## src/rtl/aes_inv_sub_bytes_serial_if.sv

```systemverilog
// Handshake bundle for the byte-serial AES inverse SubBytes engine.
// Ports: in_valid/in_ready/in_data (request), out_valid/out_ready/out_data (result).
interface aes_inv_sub_bytes_serial_if #(
    parameter int NBYTES = 16
);
    logic                  in_valid;
    logic                  in_ready;
    logic [8*NBYTES-1:0]   in_data;
    logic                  out_valid;
    logic                  out_ready;
    logic [8*NBYTES-1:0]   out_data;

    modport master (
        output in_valid, in_data, out_ready,
        input  in_ready, out_valid, out_data
    );

    modport slave (
        input  in_valid, in_data, out_ready,
        output in_ready, out_valid, out_data
    );
endinterface

```

## src/rtl/aes_inv_sub_bytes_serial.sv

```systemverilog
// Byte-serial AES inverse SubBytes: one shared InvSbox, one byte per cycle.
// Ports: clk, rst (sync, active-high), bus (slave side of the handshake bundle).
module aes_inv_sub_bytes_serial #(
    parameter int NBYTES = 16
) (
    input logic clk,
    input logic rst,
    aes_inv_sub_bytes_serial_if.slave bus
);
    localparam int W  = 8 * NBYTES;
    localparam int CW = $clog2(NBYTES + 1);
    localparam logic [CW-1:0] LAST = CW'(NBYTES - 1);

    localparam logic [7:0] INV_SBOX [256] = '{
        8'h52, 8'h09, 8'h6a, 8'hd5, 8'h30, 8'h36, 8'ha5, 8'h38, 8'hbf, 8'h40, 8'ha3, 8'h9e, 8'h81, 8'hf3, 8'hd7, 8'hfb,
        8'h7c, 8'he3, 8'h39, 8'h82, 8'h9b, 8'h2f, 8'hff, 8'h87, 8'h34, 8'h8e, 8'h43, 8'h44, 8'hc4, 8'hde, 8'he9, 8'hcb,
        8'h54, 8'h7b, 8'h94, 8'h32, 8'ha6, 8'hc2, 8'h23, 8'h3d, 8'hee, 8'h4c, 8'h95, 8'h0b, 8'h42, 8'hfa, 8'hc3, 8'h4e,
        8'h08, 8'h2e, 8'ha1, 8'h66, 8'h28, 8'hd9, 8'h24, 8'hb2, 8'h76, 8'h5b, 8'ha2, 8'h49, 8'h6d, 8'h8b, 8'hd1, 8'h25,
        8'h72, 8'hf8, 8'hf6, 8'h64, 8'h86, 8'h68, 8'h98, 8'h16, 8'hd4, 8'ha4, 8'h5c, 8'hcc, 8'h5d, 8'h65, 8'hb6, 8'h92,
        8'h6c, 8'h70, 8'h48, 8'h50, 8'hfd, 8'hed, 8'hb9, 8'hda, 8'h5e, 8'h15, 8'h46, 8'h57, 8'ha7, 8'h8d, 8'h9d, 8'h84,
        8'h90, 8'hd8, 8'hab, 8'h00, 8'h8c, 8'hbc, 8'hd3, 8'h0a, 8'hf7, 8'he4, 8'h58, 8'h05, 8'hb8, 8'hb3, 8'h45, 8'h06,
        8'hd0, 8'h2c, 8'h1e, 8'h8f, 8'hca, 8'h3f, 8'h0f, 8'h02, 8'hc1, 8'haf, 8'hbd, 8'h03, 8'h01, 8'h13, 8'h8a, 8'h6b,
        8'h3a, 8'h91, 8'h11, 8'h41, 8'h4f, 8'h67, 8'hdc, 8'hea, 8'h97, 8'hf2, 8'hcf, 8'hce, 8'hf0, 8'hb4, 8'he6, 8'h73,
        8'h96, 8'hac, 8'h74, 8'h22, 8'he7, 8'had, 8'h35, 8'h85, 8'he2, 8'hf9, 8'h37, 8'he8, 8'h1c, 8'h75, 8'hdf, 8'h6e,
        8'h47, 8'hf1, 8'h1a, 8'h71, 8'h1d, 8'h29, 8'hc5, 8'h89, 8'h6f, 8'hb7, 8'h62, 8'h0e, 8'haa, 8'h18, 8'hbe, 8'h1b,
        8'hfc, 8'h56, 8'h3e, 8'h4b, 8'hc6, 8'hd2, 8'h79, 8'h20, 8'h9a, 8'hdb, 8'hc0, 8'hfe, 8'h78, 8'hcd, 8'h5a, 8'hf4,
        8'h1f, 8'hdd, 8'ha8, 8'h33, 8'h88, 8'h07, 8'hc7, 8'h31, 8'hb1, 8'h12, 8'h10, 8'h59, 8'h27, 8'h80, 8'hec, 8'h5f,
        8'h60, 8'h51, 8'h7f, 8'ha9, 8'h19, 8'hb5, 8'h4a, 8'h0d, 8'h2d, 8'he5, 8'h7a, 8'h9f, 8'h93, 8'hc9, 8'h9c, 8'hef,
        8'ha0, 8'he0, 8'h3b, 8'h4d, 8'hae, 8'h2a, 8'hf5, 8'hb0, 8'hc8, 8'heb, 8'hbb, 8'h3c, 8'h83, 8'h53, 8'h99, 8'h61,
        8'h17, 8'h2b, 8'h04, 8'h7e, 8'hba, 8'h77, 8'hd6, 8'h26, 8'he1, 8'h69, 8'h14, 8'h63, 8'h55, 8'h21, 8'h0c, 8'h7d
    };

    typedef enum logic [1:0] {
        IDLE,
        BUSY,
        DONE
    } state_t;

    state_t          state_q;
    logic [W-1:0]    sr_q;
    logic [W-1:0]    sr_d;
    logic [W-1:0]    out_data_q;
    logic [CW-1:0]   cnt_q;
    logic            in_ready_q;
    logic            out_valid_q;
    logic [7:0]      sub_d;

    // MSB byte goes through the S-box and re-enters at the LSB end, so after
    // NBYTES rotations every byte is back in its original lane.
    assign sub_d = INV_SBOX[sr_q[W-1 -: 8]];

    generate
        if (NBYTES == 1) begin : g_one
            assign sr_d = sub_d;
        end else begin : g_many
            assign sr_d = {sr_q[W-9:0], sub_d};
        end
    endgenerate

    always_ff @(posedge clk) begin
        if (rst) begin
            state_q     <= IDLE;
            sr_q        <= '0;
            cnt_q       <= '0;
            out_data_q  <= '0;
            in_ready_q  <= 1'b1;
            out_valid_q <= 1'b0;
        end else begin
            unique case (state_q)
                IDLE: begin
                    if (bus.in_valid) begin
                        sr_q       <= bus.in_data;
                        cnt_q      <= '0;
                        in_ready_q <= 1'b0;
                        state_q    <= BUSY;
                    end
                end
                BUSY: begin
                    sr_q <= sr_d;
                    if (cnt_q == LAST) begin
                        // Wrap to zero so the counter never reaches NBYTES.
                        cnt_q       <= '0;
                        out_data_q  <= sr_d;
                        out_valid_q <= 1'b1;
                        state_q     <= DONE;
                    end else begin
                        cnt_q <= cnt_q + CW'(1);
                    end
                end
                DONE: begin
                    if (bus.out_ready) begin
                        out_valid_q <= 1'b0;
                        in_ready_q  <= 1'b1;
                        state_q     <= IDLE;
                    end
                end
                default: begin
                    state_q     <= IDLE;
                    in_ready_q  <= 1'b1;
                    out_valid_q <= 1'b0;
                end
            endcase
        end
    end

    assign bus.in_ready  = in_ready_q;
    assign bus.out_valid = out_valid_q;
    assign bus.out_data  = out_data_q;
endmodule

```

## src/flat_wrapper.sv

```systemverilog
// flat-port wrapper written by rule: the top's interface ports become plain ports
module aes_inv_sub_bytes_serial_flat 
#(
    parameter int NBYTES = 16
)
  (clk, rst, bus_in_valid, bus_in_data, bus_out_ready, bus_in_ready, bus_out_valid, bus_out_data);
  aes_inv_sub_bytes_serial_if #(.NBYTES(NBYTES)) bus_i ();
  input logic clk;
  input logic rst;
  input wire logic [$bits(bus_i.in_valid)-1:0] bus_in_valid;
  input wire logic [$bits(bus_i.in_data)-1:0] bus_in_data;
  input wire logic [$bits(bus_i.out_ready)-1:0] bus_out_ready;
  output wire logic [$bits(bus_i.in_ready)-1:0] bus_in_ready;
  output wire logic [$bits(bus_i.out_valid)-1:0] bus_out_valid;
  output wire logic [$bits(bus_i.out_data)-1:0] bus_out_data;
  assign bus_i.in_valid = bus_in_valid;
  assign bus_i.in_data = bus_in_data;
  assign bus_i.out_ready = bus_out_ready;
  assign bus_in_ready = bus_i.in_ready;
  assign bus_out_valid = bus_i.out_valid;
  assign bus_out_data = bus_i.out_data;
  aes_inv_sub_bytes_serial #(.NBYTES(NBYTES)) u_core (.clk(clk), .rst(rst), .bus(bus_i));
endmodule
```

## config.mk

```make
export PLATFORM = ihp-sg13g2
export DESIGN_NAME = aes_inv_sub_bytes_serial_flat
export DESIGN_NICKNAME = d
export VERILOG_FILES = /design/src/rtl/aes_inv_sub_bytes_serial_if.sv /design/src/rtl/aes_inv_sub_bytes_serial.sv /design/src/flat_wrapper.sv
export SDC_FILE = /design/constraint.sdc
export NUM_CORES = 1
export LEC_CHECK = 0
export BUFFER_PORTS_ARGS = -buffer_cell sg13g2_buf_2
export CAP_MARGIN = 25
export CORE_AREA = 35 35 238 292
export CTS_CLUSTER_DIAMETER = 60
export CTS_CLUSTER_SIZE = 8
export DETAILED_ROUTE_END_ITERATION = 10
export DIE_AREA = 0 0 273 327
export GPL_ROUTABILITY_DRIVEN = 0
export GPL_TIMING_DRIVEN = 0
export PLACE_DENSITY = 0.8
export REMOVE_ABC_BUFFERS = 1
export SETUP_SLACK_MARGIN = 0.1
export SKIP_LAST_GASP = 1
export SLEW_MARGIN = 30
export SYNTH_ARGS = -nofsm -noshare
export SYNTH_HDL_FRONTEND = slang
export SYNTH_SLANG_ARGS = --single-unit
```

## constraint.sdc

```tcl
create_clock -name clk -period 1.8 [get_ports clk]
set_input_delay 0 -clock clk [delete_from_list [all_inputs] [get_ports clk]]
set_output_delay 0 -clock clk [all_outputs]
set_load 0.01 [all_outputs]
```

==> results by stage, run 1 <==
Floorplan:
- For this floorplan the total number of well-tap instances is 0.
- The overall die height is 327 µm.
- The floorplan step defined a core boundary enclosing 0.0513 mm².
- The total die area is 0.0893 mm².
- Pin placement for this block handled 262 I/O pins.
- For this configuration, the core starts out at a cell density of 57.5%.
- The cell row count is 67.
- The chip width is 273 µm.

Timing:
- Setup repair after global routing could not meet its margin everywhere.
- For the pin with the worst max-slew slack, the measured transition is 0.330 ns.
- Of the available clock period, the critical path in the final layout requires 102%.
- The routed design could run at a clock period as short as 1.83 ns.
- On the final layout, the worst clock skew is 0.0146 ns.
- The number of endpoints failing setup at the final stage is 5.
- The number of max-fanout violations in the final report is 0.
- The final hold violation count is 0.
- The final total negative setup slack is -0.0920 ns.
- For this run, the top clock speed supported by timing is 546 MHz.
- In the post-route analysis, the smallest setup slack over all paths is -0.0325 ns.
- In this run the tightest slew margin relative to its limit is 86.8%.
- The max-slew violation count is 0.

Setup path:
- The type of the setup path with the least slack is flop to flop.
- The largest delay contributor family on the critical path is buffers and inverters.
- In this run the worst path has a maximum fanout of 8.
- STA puts the critical path data arrival time at 2.00 ns.
- The worst register-to-register path has a setup slack of -0.03 ns.
- The count of buffer and inverter cells on the critical path is 7.
- The type of origin of the critical path is a flop.
- The critical path goes through buf_8, buf_16, buf_16, buf_16, buf_8, nand2b_2, buf_2, o21ai_1, o21ai_1, or2_1, a221oi_1, buf_2, o21ai_1, a21oi_1.
- For the worst setup path, the data required time is 1.97 ns.
- The cell with the biggest individual delay on the critical path is sg13g2_a221oi_1.
- The largest single stage delay on the critical path is 0.19 ns.
- The sort of element at the end of the critical path is a flop.

Placed design:
- The port buffer count is 261.
- The post-placement cell count is 2682.
- Detailed placement finished with a half-perimeter wire length of 66700 µm.
- The standard cell area after detailed placement is 0.0332 mm².

Drt:
- The routed via count is 19705.
- After detailed routing, the total wire length is 98200 µm.
- The via density per instance is 6.68.
- The remaining design rule violation count is 0.
- The number of iterations in the first detailed-routing pass is 5.
- After detailed routing, the average wire length per cell comes to 33.3 µm.
- The detail route stage leaves a number of antenna-violating nets equal to 0.
- The iteration-0 DRC count of the detailed router is 2094.

Yosys:
- The number of warnings issued by yosys is 1.
- The flip-flop and latch count after synthesis is 265.
- Synthesis produced a netlist whose cell count is 2086.
- The share of the Yosys chip area taken by registers is 44.0%.
- Synthesis instantiated 37 different standard cells from the library.
- The average instance area after synthesis is 14.2 µm².
- The commonest register cell after synthesis is sg13g2_dfrbpq_1.
- After synthesis the cells add up to 0.0295 mm².

Global route:
- Entering global routing, the biggest net connects 9 pins.
- The initial antenna violation count is 0.
- The number of global-route vias before repair is 17935.
- The first global-routing pass estimated 138000 µm of wire.
- The overall track demand over capacity in global routing is 13.3%.
- Summed over all layers, the global routing overflow is 0.

Final layout:
- The final core utilization is 78.5%.
- The area added between synthesis and finish is 36.5%.
- Fill cells in the final layout number 1973.
- Cells with a size suffix above 1 make up 20.0% of the layout.
- Excluding fillers, the count of instances in the completed layout stands at 2949.
- The cell area after layout is 0.0403 mm².
- 0 antenna diodes ended up in the layout.
- In the final design database the tool counted 3068 nets.

Hold path:
- The kind of path behind the tightest hold check is input pin to flop.

Power and ir drop:
- Power comes to 16.4 mW.
- For this design the static power due to leakage is 1050 nW.
- IR analysis of the VDD net gives a maximum drop of 0.0133 V.
- The power per cell area is 406 mW/mm².

Clock network:
- The clock net sink count is 265.
- After clock tree synthesis, the clock-pin slew on the worst setup and hold paths is 0.03 ns.
- The number of buffers created by CTS is 46.
- TritonCTS built the clock tree.
- The clock root buffer is sg13g2_buf_8.
- In this run the number of H-tree levels came out at 3.
- The latest clock arrival within the worst-skew pair is 0.31 ns.
- The buffer depth of the longest clock path is 3.

Job:
- The tool flagged a number of max-cap violations equal to 0.

Status:
- The checks that failed: negative setup slack.
- The run finished, with violations left.
==> area by class of cell <==
cell class / instances / area (µm²) / share of cell area (%)
Timing Repair Buffer: 769 / 9130 / 22.7
Tie cell: 265 / 1920 / 4.77
Multi-Input combinational cell: 1576 / 13900 / 34.6
Inverter: 13 / 94.3 / 0.234
Sequential cell: 265 / 13000 / 32.2
Clock buffer: 53 / 2160 / 5.37
Clock inverter: 8 / 52.6 / 0.131
==> tightest hold or removal path, stage by stage <==
cell,delay [ns]
sg13g2_buf_2,0.07
sg13g2_nand2b_1,0.06
sg13g2_a21oi_1,0.08
sg13g2_o21ai_1,0.09
==> cell usage after synthesis (3+ instances only) <==
cell,instances,area (µm²)
sg13g2_a21oi_1,432,3920
sg13g2_nor2_1,184,1340
sg13g2_mux2_1,7,127
sg13g2_nand2b_1,26,236
sg13g2_nand2_1,540,3920
sg13g2_nand2b_2,4,58.1
sg13g2_nor2b_2,5,63.5
sg13g2_o21ai_1,128,1160
sg13g2_nor3_1,18,163
sg13g2_xnor2_1,5,72.6
sg13g2_nand4_1,10,109
sg13g2_or2_1,16,145
sg13g2_and2_1,13,118
sg13g2_or4_1,4,58.1
sg13g2_a221oi_1,46,668
sg13g2_buf_16,3,136
sg13g2_nand3_1,28,254
sg13g2_buf_4,47,682
sg13g2_nor2b_1,21,191
sg13g2_nor4_1,11,120
sg13g2_inv_1,10,54.4
sg13g2_buf_1,80,581
sg13g2_nand3b_1,11,140
sg13g2_a21o_1,19,241
sg13g2_dfrbpq_1,265,13000
sg13g2_buf_2,67,608
sg13g2_a22oi_1,31,336
sg13g2_or3_1,5,63.5
sg13g2_nor2_2,6,65.3
sg13g2_buf_8,34,802
==> power breakdown <==
part | switching, mW | internal (mW)
clock | 1.97 | 3.84
combinational | 1.27 | 0.936
sequential | 0.107 | 8.23
==> routing by layer <==
layer | routed length (µm) | track usage (%) | vias up
Metal5 | 1180 | 0.0427 | -
Metal4 | 14900 | 3.66 | 208
Metal3 | 37800 | 18.3 | 1756
Metal2 | 44400 | 33.1 | 9022
Metal1 | - | - | 8719
==> sequential cells by signal, indices dropped and copies added, names as in the netlist <==
name / cells
u_core.state_q: 2
u_core.bus.out_data: 128
u_core.bus.out_valid: 1
u_core.sr_q: 128
u_core.cnt_q: 5
u_core.bus.in_ready: 1
==> final timing paths <==
kind                                  from                                to  depth (start not counted)
min                           bus_in_valid  u_core.bus.in_ready$_SDFFE_PP1P_                          4
max reg2reg  u_core.sr_q[123]$_SDFFE_PP0P_       u_core.sr_q[6]$_SDFFE_PP0P_                         14
max          u_core.sr_q[123]$_SDFFE_PP0P_       u_core.sr_q[6]$_SDFFE_PP0P_                         14
min reg2reg   u_core.cnt_q[4]$_SDFFE_PP0P_      u_core.cnt_q[4]$_SDFFE_PP0P_                          2
==> cell families (layout without fill, tap and decap cells) <==
family	after synthesis	in the layout	synth area share, %
AOI/OAI and AO/OA	656	656	21.4
muxes	7	7	0.430
and+or+nand+nor	906	906	24.0
xor gates and xnor gates	7	7	0.344
DFF	265	265	44.0
other	1	265	0.0246
buffers and inverters	244	843	9.79
==> placed cells by master (no fill, tap or decap), types with 6 or more instances in the layout <==
master	n
sg13g2_buf_1	194
sg13g2_nand2b_1	19
sg13g2_dfrbpq_1	261
sg13g2_buf_16	54
sg13g2_nor4_1	6
sg13g2_nor2_1	180
sg13g2_a21o_1	19
sg13g2_nand3b_1	11
sg13g2_tiehi	265
sg13g2_a21oi_2	10
sg13g2_nor2_2	10
sg13g2_nand3_1	28
sg13g2_dlygate4sd3_1	128
sg13g2_nand2_2	12
sg13g2_nor2b_1	8
sg13g2_buf_2	334
sg13g2_buf_8	76
sg13g2_nand2_1	530
sg13g2_o21ai_1	128
sg13g2_nor2b_2	18
sg13g2_a221oi_1	46
sg13g2_nand4_1	10
sg13g2_a21oi_1	422
sg13g2_nand2b_2	11
sg13g2_or2_1	11
sg13g2_and2_1	10
sg13g2_a22oi_1	31
sg13g2_inv_1	13
sg13g2_nor3_1	13
sg13g2_mux2_1	7
sg13g2_buf_4	36
==> per-stage QoR <==
step	worst slack (ns)	hold WS (ns)
floorplan	-4.79	0.0527
global placement	-11.51	0.228
detailed placement	-1.19	0.237
CTS	0.0597	0.0158
global route	-0.0727	0.00521
finish	-0.0325	0.0478
==> repair_timing <==
| action | in CTS | in global routing |
|---|---|---|
| hold buffers | 128 | 0 |
| pin swaps | 28 | 64 |
| setup endpoints to repair | 246 | 184 |
| setup buffers | 51 | 29 |
| endpoints found under the hold margin | 130 | 0 |
| resized for setup | 269 | 144 |
Note: power is estimated with default switching activity, not from simulation.
==> run 2: changes to the inputs <==
- RECOVER_POWER: not set -> 25
==> results by stage, run 2 (synthesis results as in run 1) <==
Floorplan:
- The inserted tap cell count came to 0 (unchanged).
- The cell row count is 67 (unchanged).
- The core outline area is 0.0513 mm² (unchanged).
- The overall die height is 327 µm (unchanged).
- The total die area is 0.0893 mm² (unchanged).
- The chip width is 273 µm (unchanged).
- The initial standard-cell utilization of the core is 57.5% (unchanged).
- The I/O pin total is 262 (unchanged).

Setup path:
- The logic depth of the worst register-to-register path is 14 (unchanged).
- The required time of the critical path came to 1.97 ns (about the same).
- The most critical setup path has its endpoint at u_core.sr_q[6]$_SDFFE_PP0P_.
- STA classifies the critical path endpoint as a flop.
- The startpoint of the lowest-slack register-to-register path is u_core.sr_q[123]$_SDFFE_PP0P_.
- The most critical setup path has its startpoint at u_core.sr_q[123]$_SDFFE_PP0P_.
- The type of the setup path with the least slack is flop to flop.
- The type of origin of the critical path is a flop.
- In this run the critical register-to-register path is captured at u_core.sr_q[6]$_SDFFE_PP0P_.
- The largest driver fanout on the critical path came to 8 (unchanged).
- The register-to-register setup slack is -0.03 ns (about the same).
- The endpoint arrival time on the critical path is 2.00 ns (about the same).

Timing:
- The headroom to the max-slew limit is 86.7% (-0.13 points).
- The number of max-fanout violations in the final report is 0 (unchanged).
- The worst-margin pin slew is 0.333 ns (+0.00325 ns).
- The final critical-path required period is 1.83 ns (-0.00571 ns).
- The final hold violation count is 0 (unchanged).
- The number of endpoints failing setup at the final stage is 3 (-2).
- The max-slew violation count is 0 (unchanged).
- Setup repair after global routing could not meet its margin everywhere.
- The upper clock frequency limit is 547 MHz (+0.31%).
- The worst setup margin is -0.0268 ns (+0.00571 ns).
- The setup clock skew after layout came to 0.0105 ns (-0.00417 ns).
- The share of the clock period used by the worst path after layout was 101% (-0.32 points).

Power and ir drop:
- The standby leakage power is 1040 nW (-0.57%).
- The power per cell area is 407 mW/mm² (+0.35%).
- The worst voltage drop across the vdd grid was 0.0133 V (-0.36%).
- The power consumption was 16.3 mW (about the same).

Global route:
- The pin count of the biggest net entering global routing is 9 (unchanged).
- The first-pass GRT wire length is 138000 µm (unchanged).
- The total grt overflow was 0 (unchanged).
- The overall track demand over capacity in global routing came to 13.3% (unchanged).
- The initial antenna violation count is 0 (unchanged).
- The number of global-route vias before repair is 17935 (unchanged).

Drt:
- The routed via count was 19660 (-0.23%).
- The uppermost layer routed is Metal5.
- The mean routed wirelength per cell is 33.2 µm (-0.24%).
- The Metal3 wirelength from detailed routing is 37500 µm (-0.57%).
- The detailed-routing wirelength on Metal2 is 44200 µm (-0.42%).
- The Metal4 wire length is 15200 µm (+1.9%).
- The number of iterations in the first detailed-routing pass is 6 (+1).
- The post-detailed-route count of antenna-violating nets is 0 (unchanged).
- The detailed-route wire length is 98000 µm (-0.24%).
- The iteration-0 DRC count of the detailed router is 2065 (-1.4%).
- The via density per instance is 6.67 (-0.23%).
- The remaining design rule violation count is 0 (unchanged).

Clock network:
- The CTS tree is built.
- The root buffer cell chosen for the clock tree is sg13g2_buf_8.
- The buffer depth of the longest clock path is 3 (unchanged).
- The clock slew at the register clock pins of the worst setup and hold paths came to 0.03 ns (about the same).
- The level count of the clock H-tree is 3 (unchanged).
- The clock net sink count came to 265 (unchanged).
- The number of buffers created by CTS is 46 (unchanged).
- The latest clock arrival within the worst-skew pair was 0.31 ns (about the same).

Final layout:
- The post-layout instance count excluding filler cells is 2949 (unchanged).
- In the layout the commonest cells are sg13g2_nand2_1 (530), sg13g2_a21oi_1 (422), sg13g2_buf_1 (292).
- The number of nets in the layout is 3068 (unchanged).
- The share of post-route cells with drive strength above 1 is 16.7% (-3.3 points).
- The most common cell after layout, fill and taps aside is sg13g2_nand2_1.
- The count of antenna diodes in the layout was 0 (unchanged).
- The area added between synthesis and finish is 35.9%.

Job:
- The count of maximum capacitance violations is 0 (unchanged).

Placed design:
- The post-detailed-placement half-perimeter wirelength is 66700 µm (unchanged).
- The post-placement cell count came to 2682 (unchanged).
- The port buffer count was 261 (unchanged).
- The minimum setup slack after placement is -1.19 ns (unchanged).

Hold path:
- The min-delay analysis places its worst path in the category input pin to flop.

Status:
- The final reports fail on negative setup slack.
- The flow ran to the end, but the final reports show violations.
run 2: cell types whose count changed in the layout (fill, tap and decap cells not counted):
cell          delta
sg13g2_buf_1    +98
sg13g2_buf_2    -98
run 2: where the power goes:
| group | switching [mW] | internal [mW] | total, mW |
|---|---|---|---|
| clock network | 1.95 | 3.84 | 5.80 |
| registers | 0.108 | 8.23 | 8.34 |
| logic | 1.27 | 0.936 | 2.21 |
| total | 3.33 | 13.0 | 16.3 |
run 2: repair_timing:
item / 4_1_cts / 5_1_grt
hold buffers: 128 / 0
setup endpoints to repair: 246 / 184
gates resized for setup: 269 / 144
hold endpoints to repair: 130 / 0
pin swaps: 28 / 64
setup buffers: 51 / 29
run 2: layout make-up:
| cell class | instances | area [µm²] |
|---|---|---|
| inverter | 13 | 94.3 |
| sequential | 265 | 13000 |
| fill | 2043 | 11200 |
| multi-input combinational | 1576 | 13900 |
| clock inverter | 8 | 52.6 |
| clock buffer | 53 | 2160 |
| tie | 265 | 1920 |
| timing repair buffer | 769 | 8950 |
run 2: critical path: stages (launching register included):
cell and delay (ns):
sg13g2_dfrbpq_1 0.18, sg13g2_buf_8 0.10, sg13g2_buf_16 0.08, sg13g2_buf_16 0.07, sg13g2_buf_16 0.07, sg13g2_buf_8 0.08
sg13g2_nand2b_2 0.14, sg13g2_buf_2 0.12, sg13g2_o21ai_1 0.06, sg13g2_o21ai_1 0.15, sg13g2_or2_1 0.14, sg13g2_a221oi_1 0.19
sg13g2_buf_2 0.16, sg13g2_o21ai_1 0.08, sg13g2_a21oi_1 0.08
run 2: worst min path at each step:
stage / endpoint / startpoint / slack, ns / depth (start not counted)
after floorplan: u_core.bus.out_data[0]$_SDFFE_PP0P_ / rst / 0.05 / 1
after global placement: u_core.bus.in_ready$_SDFFE_PP1P_ / bus_out_ready / 0.23 / 3
after detailed placement: u_core.sr_q[5]$_SDFFE_PP0P_ / bus_in_data[5] / 0.24 / 3
after CTS: u_core.bus.in_ready$_SDFFE_PP1P_ / bus_in_valid / 0.02 / 4
after global routing: u_core.bus.in_ready$_SDFFE_PP1P_ / bus_in_valid / 0.005 / 4
final: u_core.bus.in_ready$_SDFFE_PP1P_ / bus_in_valid / 0.05 / 4
run 2: stage by stage:
| stage | hold slack, ns | utilization [%] | TNS, ns | area [µm²] |
|---|---|---|---|---|
| after floorplan | 0.0527 | - | -1164.67 | 28600 |
| after detailed placement | 0.237 | 64.7 | -116.60 | 33200 |
| final | 0.0474 | 78.2 | -0.0448 | 40100 |
| after global routing | 0.00521 | 78.2 | -0.185 | 40100 |
| after global placement | 0.228 | 60.4 | -2444.09 | 31000 |
| after CTS | 0.0158 | 76.4 | 0 | 39200 |
run 2: metal layers:
layer   track usage [%]  vias up
Metal3             18.3     1763
Metal5           0.0427        -
Metal1                -     8716
Metal2             33.1     8971
Metal4             3.66      210
==> run 3: changes to the inputs <==
- CORE_AREA: 35 35 238 292 -> 35 35 262 265
- DIE_AREA: 0 0 273 327 -> 0 0 297 300
- TNS_END_PERCENT: not set -> 30
==> results by stage, run 3 (synthesis results as in run 1) <==
Timing:
- The worst hold slack across all endpoints was 0.0332 ns (-0.0142 ns).
- The final hold violation count is 0 (unchanged).
- The upper clock frequency limit is 558 MHz (+1.9%).
- The worst-margin pin slew was 0.347 ns (+0.0145 ns).
- The number of endpoints failing setup at the final stage is 0 (-3).
- The number of max-fanout violations in the final report is 0 (unchanged).
- The max-slew violation count was 0 (unchanged).
- The headroom to the max-slew limit came to 86.1% (-0.58 points).
- The final critical-path required period is 1.79 ns (-0.0342 ns).
- The setup clock skew after layout was 0.0127 ns (+0.00223 ns).
- The final total negative setup slack is 0 ns (+0.0448 ns).
- Setup repair after global routing could not meet its margin everywhere.
- The share of the clock period used by the worst path after layout came to 99.6% (-1.9 points).

Placed design:
- The post-detailed-placement half-perimeter wirelength was 67200 µm (+0.72%).
- The standard cell area after detailed placement is 0.0332 mm² (about the same).
- The port buffer count is 261 (unchanged).

Clock network:
- TritonCTS built the clock tree.
- The level count of the clock H-tree is 3 (unchanged).
- In this run the clock root is driven by a sg13g2_buf_8.
- The number of buffers created by CTS is 45 (-2.2%).
- The clock slew at the register clock pins of the worst setup and hold paths is 0.03 ns (about the same).
- The latest clock arrival within the worst-skew pair is 0.31 ns (about the same).
- The buffer depth of the longest clock path is 3 (unchanged).
- The clock net sink count was 265 (unchanged).

Global route:
- The first-pass GRT wire length is 136000 µm (-1.5%).
- The number of global-route vias before repair is 17746 (-1.1%).
- The Metal3 usage is 18.4% (+0.12 points).
- The Metal4 global-route usage came to 2.73% (-0.93 points).
- The Metal2 global-route usage is 32.7% (-0.40 points).
- The overall track demand over capacity in global routing is 13.0% (-0.29 points).
- The global routing stage identified its most utilized layer as Metal2.
- The total grt overflow is 0 (unchanged).
- The pin count of the biggest net entering global routing is 9 (unchanged).
- The initial antenna violation count is 0 (unchanged).

Drt:
- The post-detailed-route count of antenna-violating nets is 0 (unchanged).
- The Metal4 wire length came to 13400 µm (-12%).
- The routed via count was 19475 (-0.94%).
- The iteration-0 DRC count of the detailed router was 2236 (+8.3%).
- The detailed-routing wirelength on Metal2 is 45000 µm (+1.7%).
- The Metal3 wirelength from detailed routing is 37300 µm (-0.51%).
- The detailed-route wire length came to 97000 µm (-1.0%).
- The remaining design rule violation count is 0 (unchanged).
- The mean routed wirelength per cell is 32.9 µm (-0.93%).
- The via density per instance came to 6.61 (-0.87%).
- The number of iterations in the first detailed-routing pass is 5 (-1).

Power and ir drop:
- The share of power burned in combinational logic came to 13.2% (-0.3 points).
- The net switching power of the design was 3.29 mW (-1.1%).
- The power per cell area came to 410 mW/mm² (+0.79%).
- The internal power component was 13.0 mW (-0.35%).
- The standby leakage power came to 1060 nW (+2.0%).
- The power consumption is 16.3 mW (-0.50%).
- The worst voltage drop across the vdd grid is 0.0310 V (+130%).
- The part of the power in the clock network was 35.5% (about the same).
- The sequential fraction of design power is 51.3% (+0.3 points).
- The switching power share of the total is 20.3% (-0.12 points).

Floorplan:
- The chip width came to 297 µm (+8.8%).
- The overall die height was 300 µm (-8.3%).
- The initial standard-cell utilization of the core is 57.5% (-0.093 points).
- The I/O pin total is 262 (unchanged).
- The inserted tap cell count came to 0 (unchanged).
- The cell row count is 60 (-10%).
- The total die area is 0.0891 mm² (-0.19%).
- The core outline area is 0.0514 mm² (+0.16%).

Setup path:
- In this run the critical register-to-register path is launched from u_core.sr_q[125]$_SDFFE_PP0P_.
- In this design, the largest share of critical-path delay is due to buffers and inverters.
- The largest individual stage delay along the critical path comes from the cell sg13g2_nor4_1.
- The worst setup path is launched from a flop.
- The launch point of the critical path is u_core.sr_q[125]$_SDFFE_PP0P_.
- The biggest cell delay along the critical path is 0.20 ns (about the same).
- The largest driver fanout on the critical path is 8 (unchanged).
- The critical path goes through buf_8, buf_16, buf_16, buf_16, buf_16, and2_2, buf_8, buf_1, a22oi_1, nand3_1, nor4_1, a21oi_1, a21oi_1, a221oi_1.
- The cell that appears most often on the critical path is sg13g2_buf_16.
- The endpoint arrival time on the critical path is 1.96 ns (-0.04 ns).
- The sort of element at the end of the critical path is a flop.
- The critical path depth in cells was 14 (unchanged).
- The worst setup path is of the flop to flop kind.
- The logic depth of the worst register-to-register path is 14 (unchanged).
- The required time of the critical path is 1.96 ns (about the same).
- The count of buffer and inverter cells on the critical path is 7 (unchanged).

Final layout:
- From synthesis to final layout, the design area changed by 34.1%.
- The number of nets in the layout was 3071 (+0.098%).
- The cell area after layout is 0.0396 mm² (-1.3%).
- The count of antenna diodes in the layout is 0 (unchanged).
- The share of post-route cells with drive strength above 1 came to 15.2% (-1.5 points).
- The most common cell after layout, fill and taps aside is sg13g2_nand2_1.
- In the layout the commonest cells are sg13g2_nand2_1 (536), sg13g2_a21oi_1 (425), sg13g2_buf_1 (316).

Status:
- The flow ran to the end, and the final reports show no timing, DRC or antenna violations.

Hold path:
- The startpoint of the tightest hold check path is bus_in_data[12].
- The min-delay analysis places its worst path in the category input pin to flop.
- The cell depth of the worst min-delay path was 5 (+1).

Job:
- The count of maximum capacitance violations is 0 (unchanged).
==> run 3: stage by stage <==
step | cells | util, % | setup slack [ns]
6_report | 2947 | 77.1 | 0.00744
5_1_grt | 2947 | 77.1 | -0.0121
4_1_cts | 2894 | 74.8 | 0.0560
3_5_place_dp | 2685 | 64.6 | -0.851
3_3_place_gp | 2380 | 60.3 | -10.99
2_1_floorplan | 2119 | - | -4.79
==> run 3: what timing repair did <==
action	CTS	global route
pin swaps	22	50
resized for setup	191	149
hold endpoints to repair	128	0
setup buffers	30	53
hold buffers	126	0
gates cloned	0	0
setup endpoints to repair	250	208
==> run 3: final cells by class <==
cell class	count	area [µm²]
multi-input cells	1576	13800
flip-flops and latches	265	13000
fillers	2105	11800
repair buffers	773	8580
clock buffers	52	2160
tie cells	265	1920
inverters	13	109
clock inverters	3	23.6
==> run 3: worst paths after layout <==
check / slack [ns] / endpoint
min: 0.03 / u_core.sr_q[12]$_SDFFE_PP0P_
max reg2reg: 0.007 / u_core.sr_q[3]$_SDFFE_PP0P_
max: 0.007 / u_core.sr_q[3]$_SDFFE_PP0P_
min reg2reg: 0.29 / u_core.bus.out_data[23]$_SDFFE_PP0P_
==> run 3: power groups by stage <==
stage	combinational, mW	sequential (mW)	clock (mW)
2_1_floorplan	1.00	8.43	0
3_3_place_gp	1.55	8.50	0
3_5_place_dp	1.52	8.39	0
4_1_cts	1.83	8.32	5.73
5_1_grt	2.27	8.34	5.96
6_report	2.15	8.33	5.77
==> run 3: metal layers <==
layer   part of all wire [%]  vias up
Metal4                    14      187
Metal1                     -     8702
Metal2                    46     8802
Metal5                   1.4        -
Metal3                    38     1784
==> run 3: tightest hold or removal path, delay by kind of cell <==
kind / cells / cell delay, ns
AOI/OAI and AO/OA: 2 / 0.19
and+or+nand+nor: 2 / 0.06
buffers and inverters: 1 / 0.06
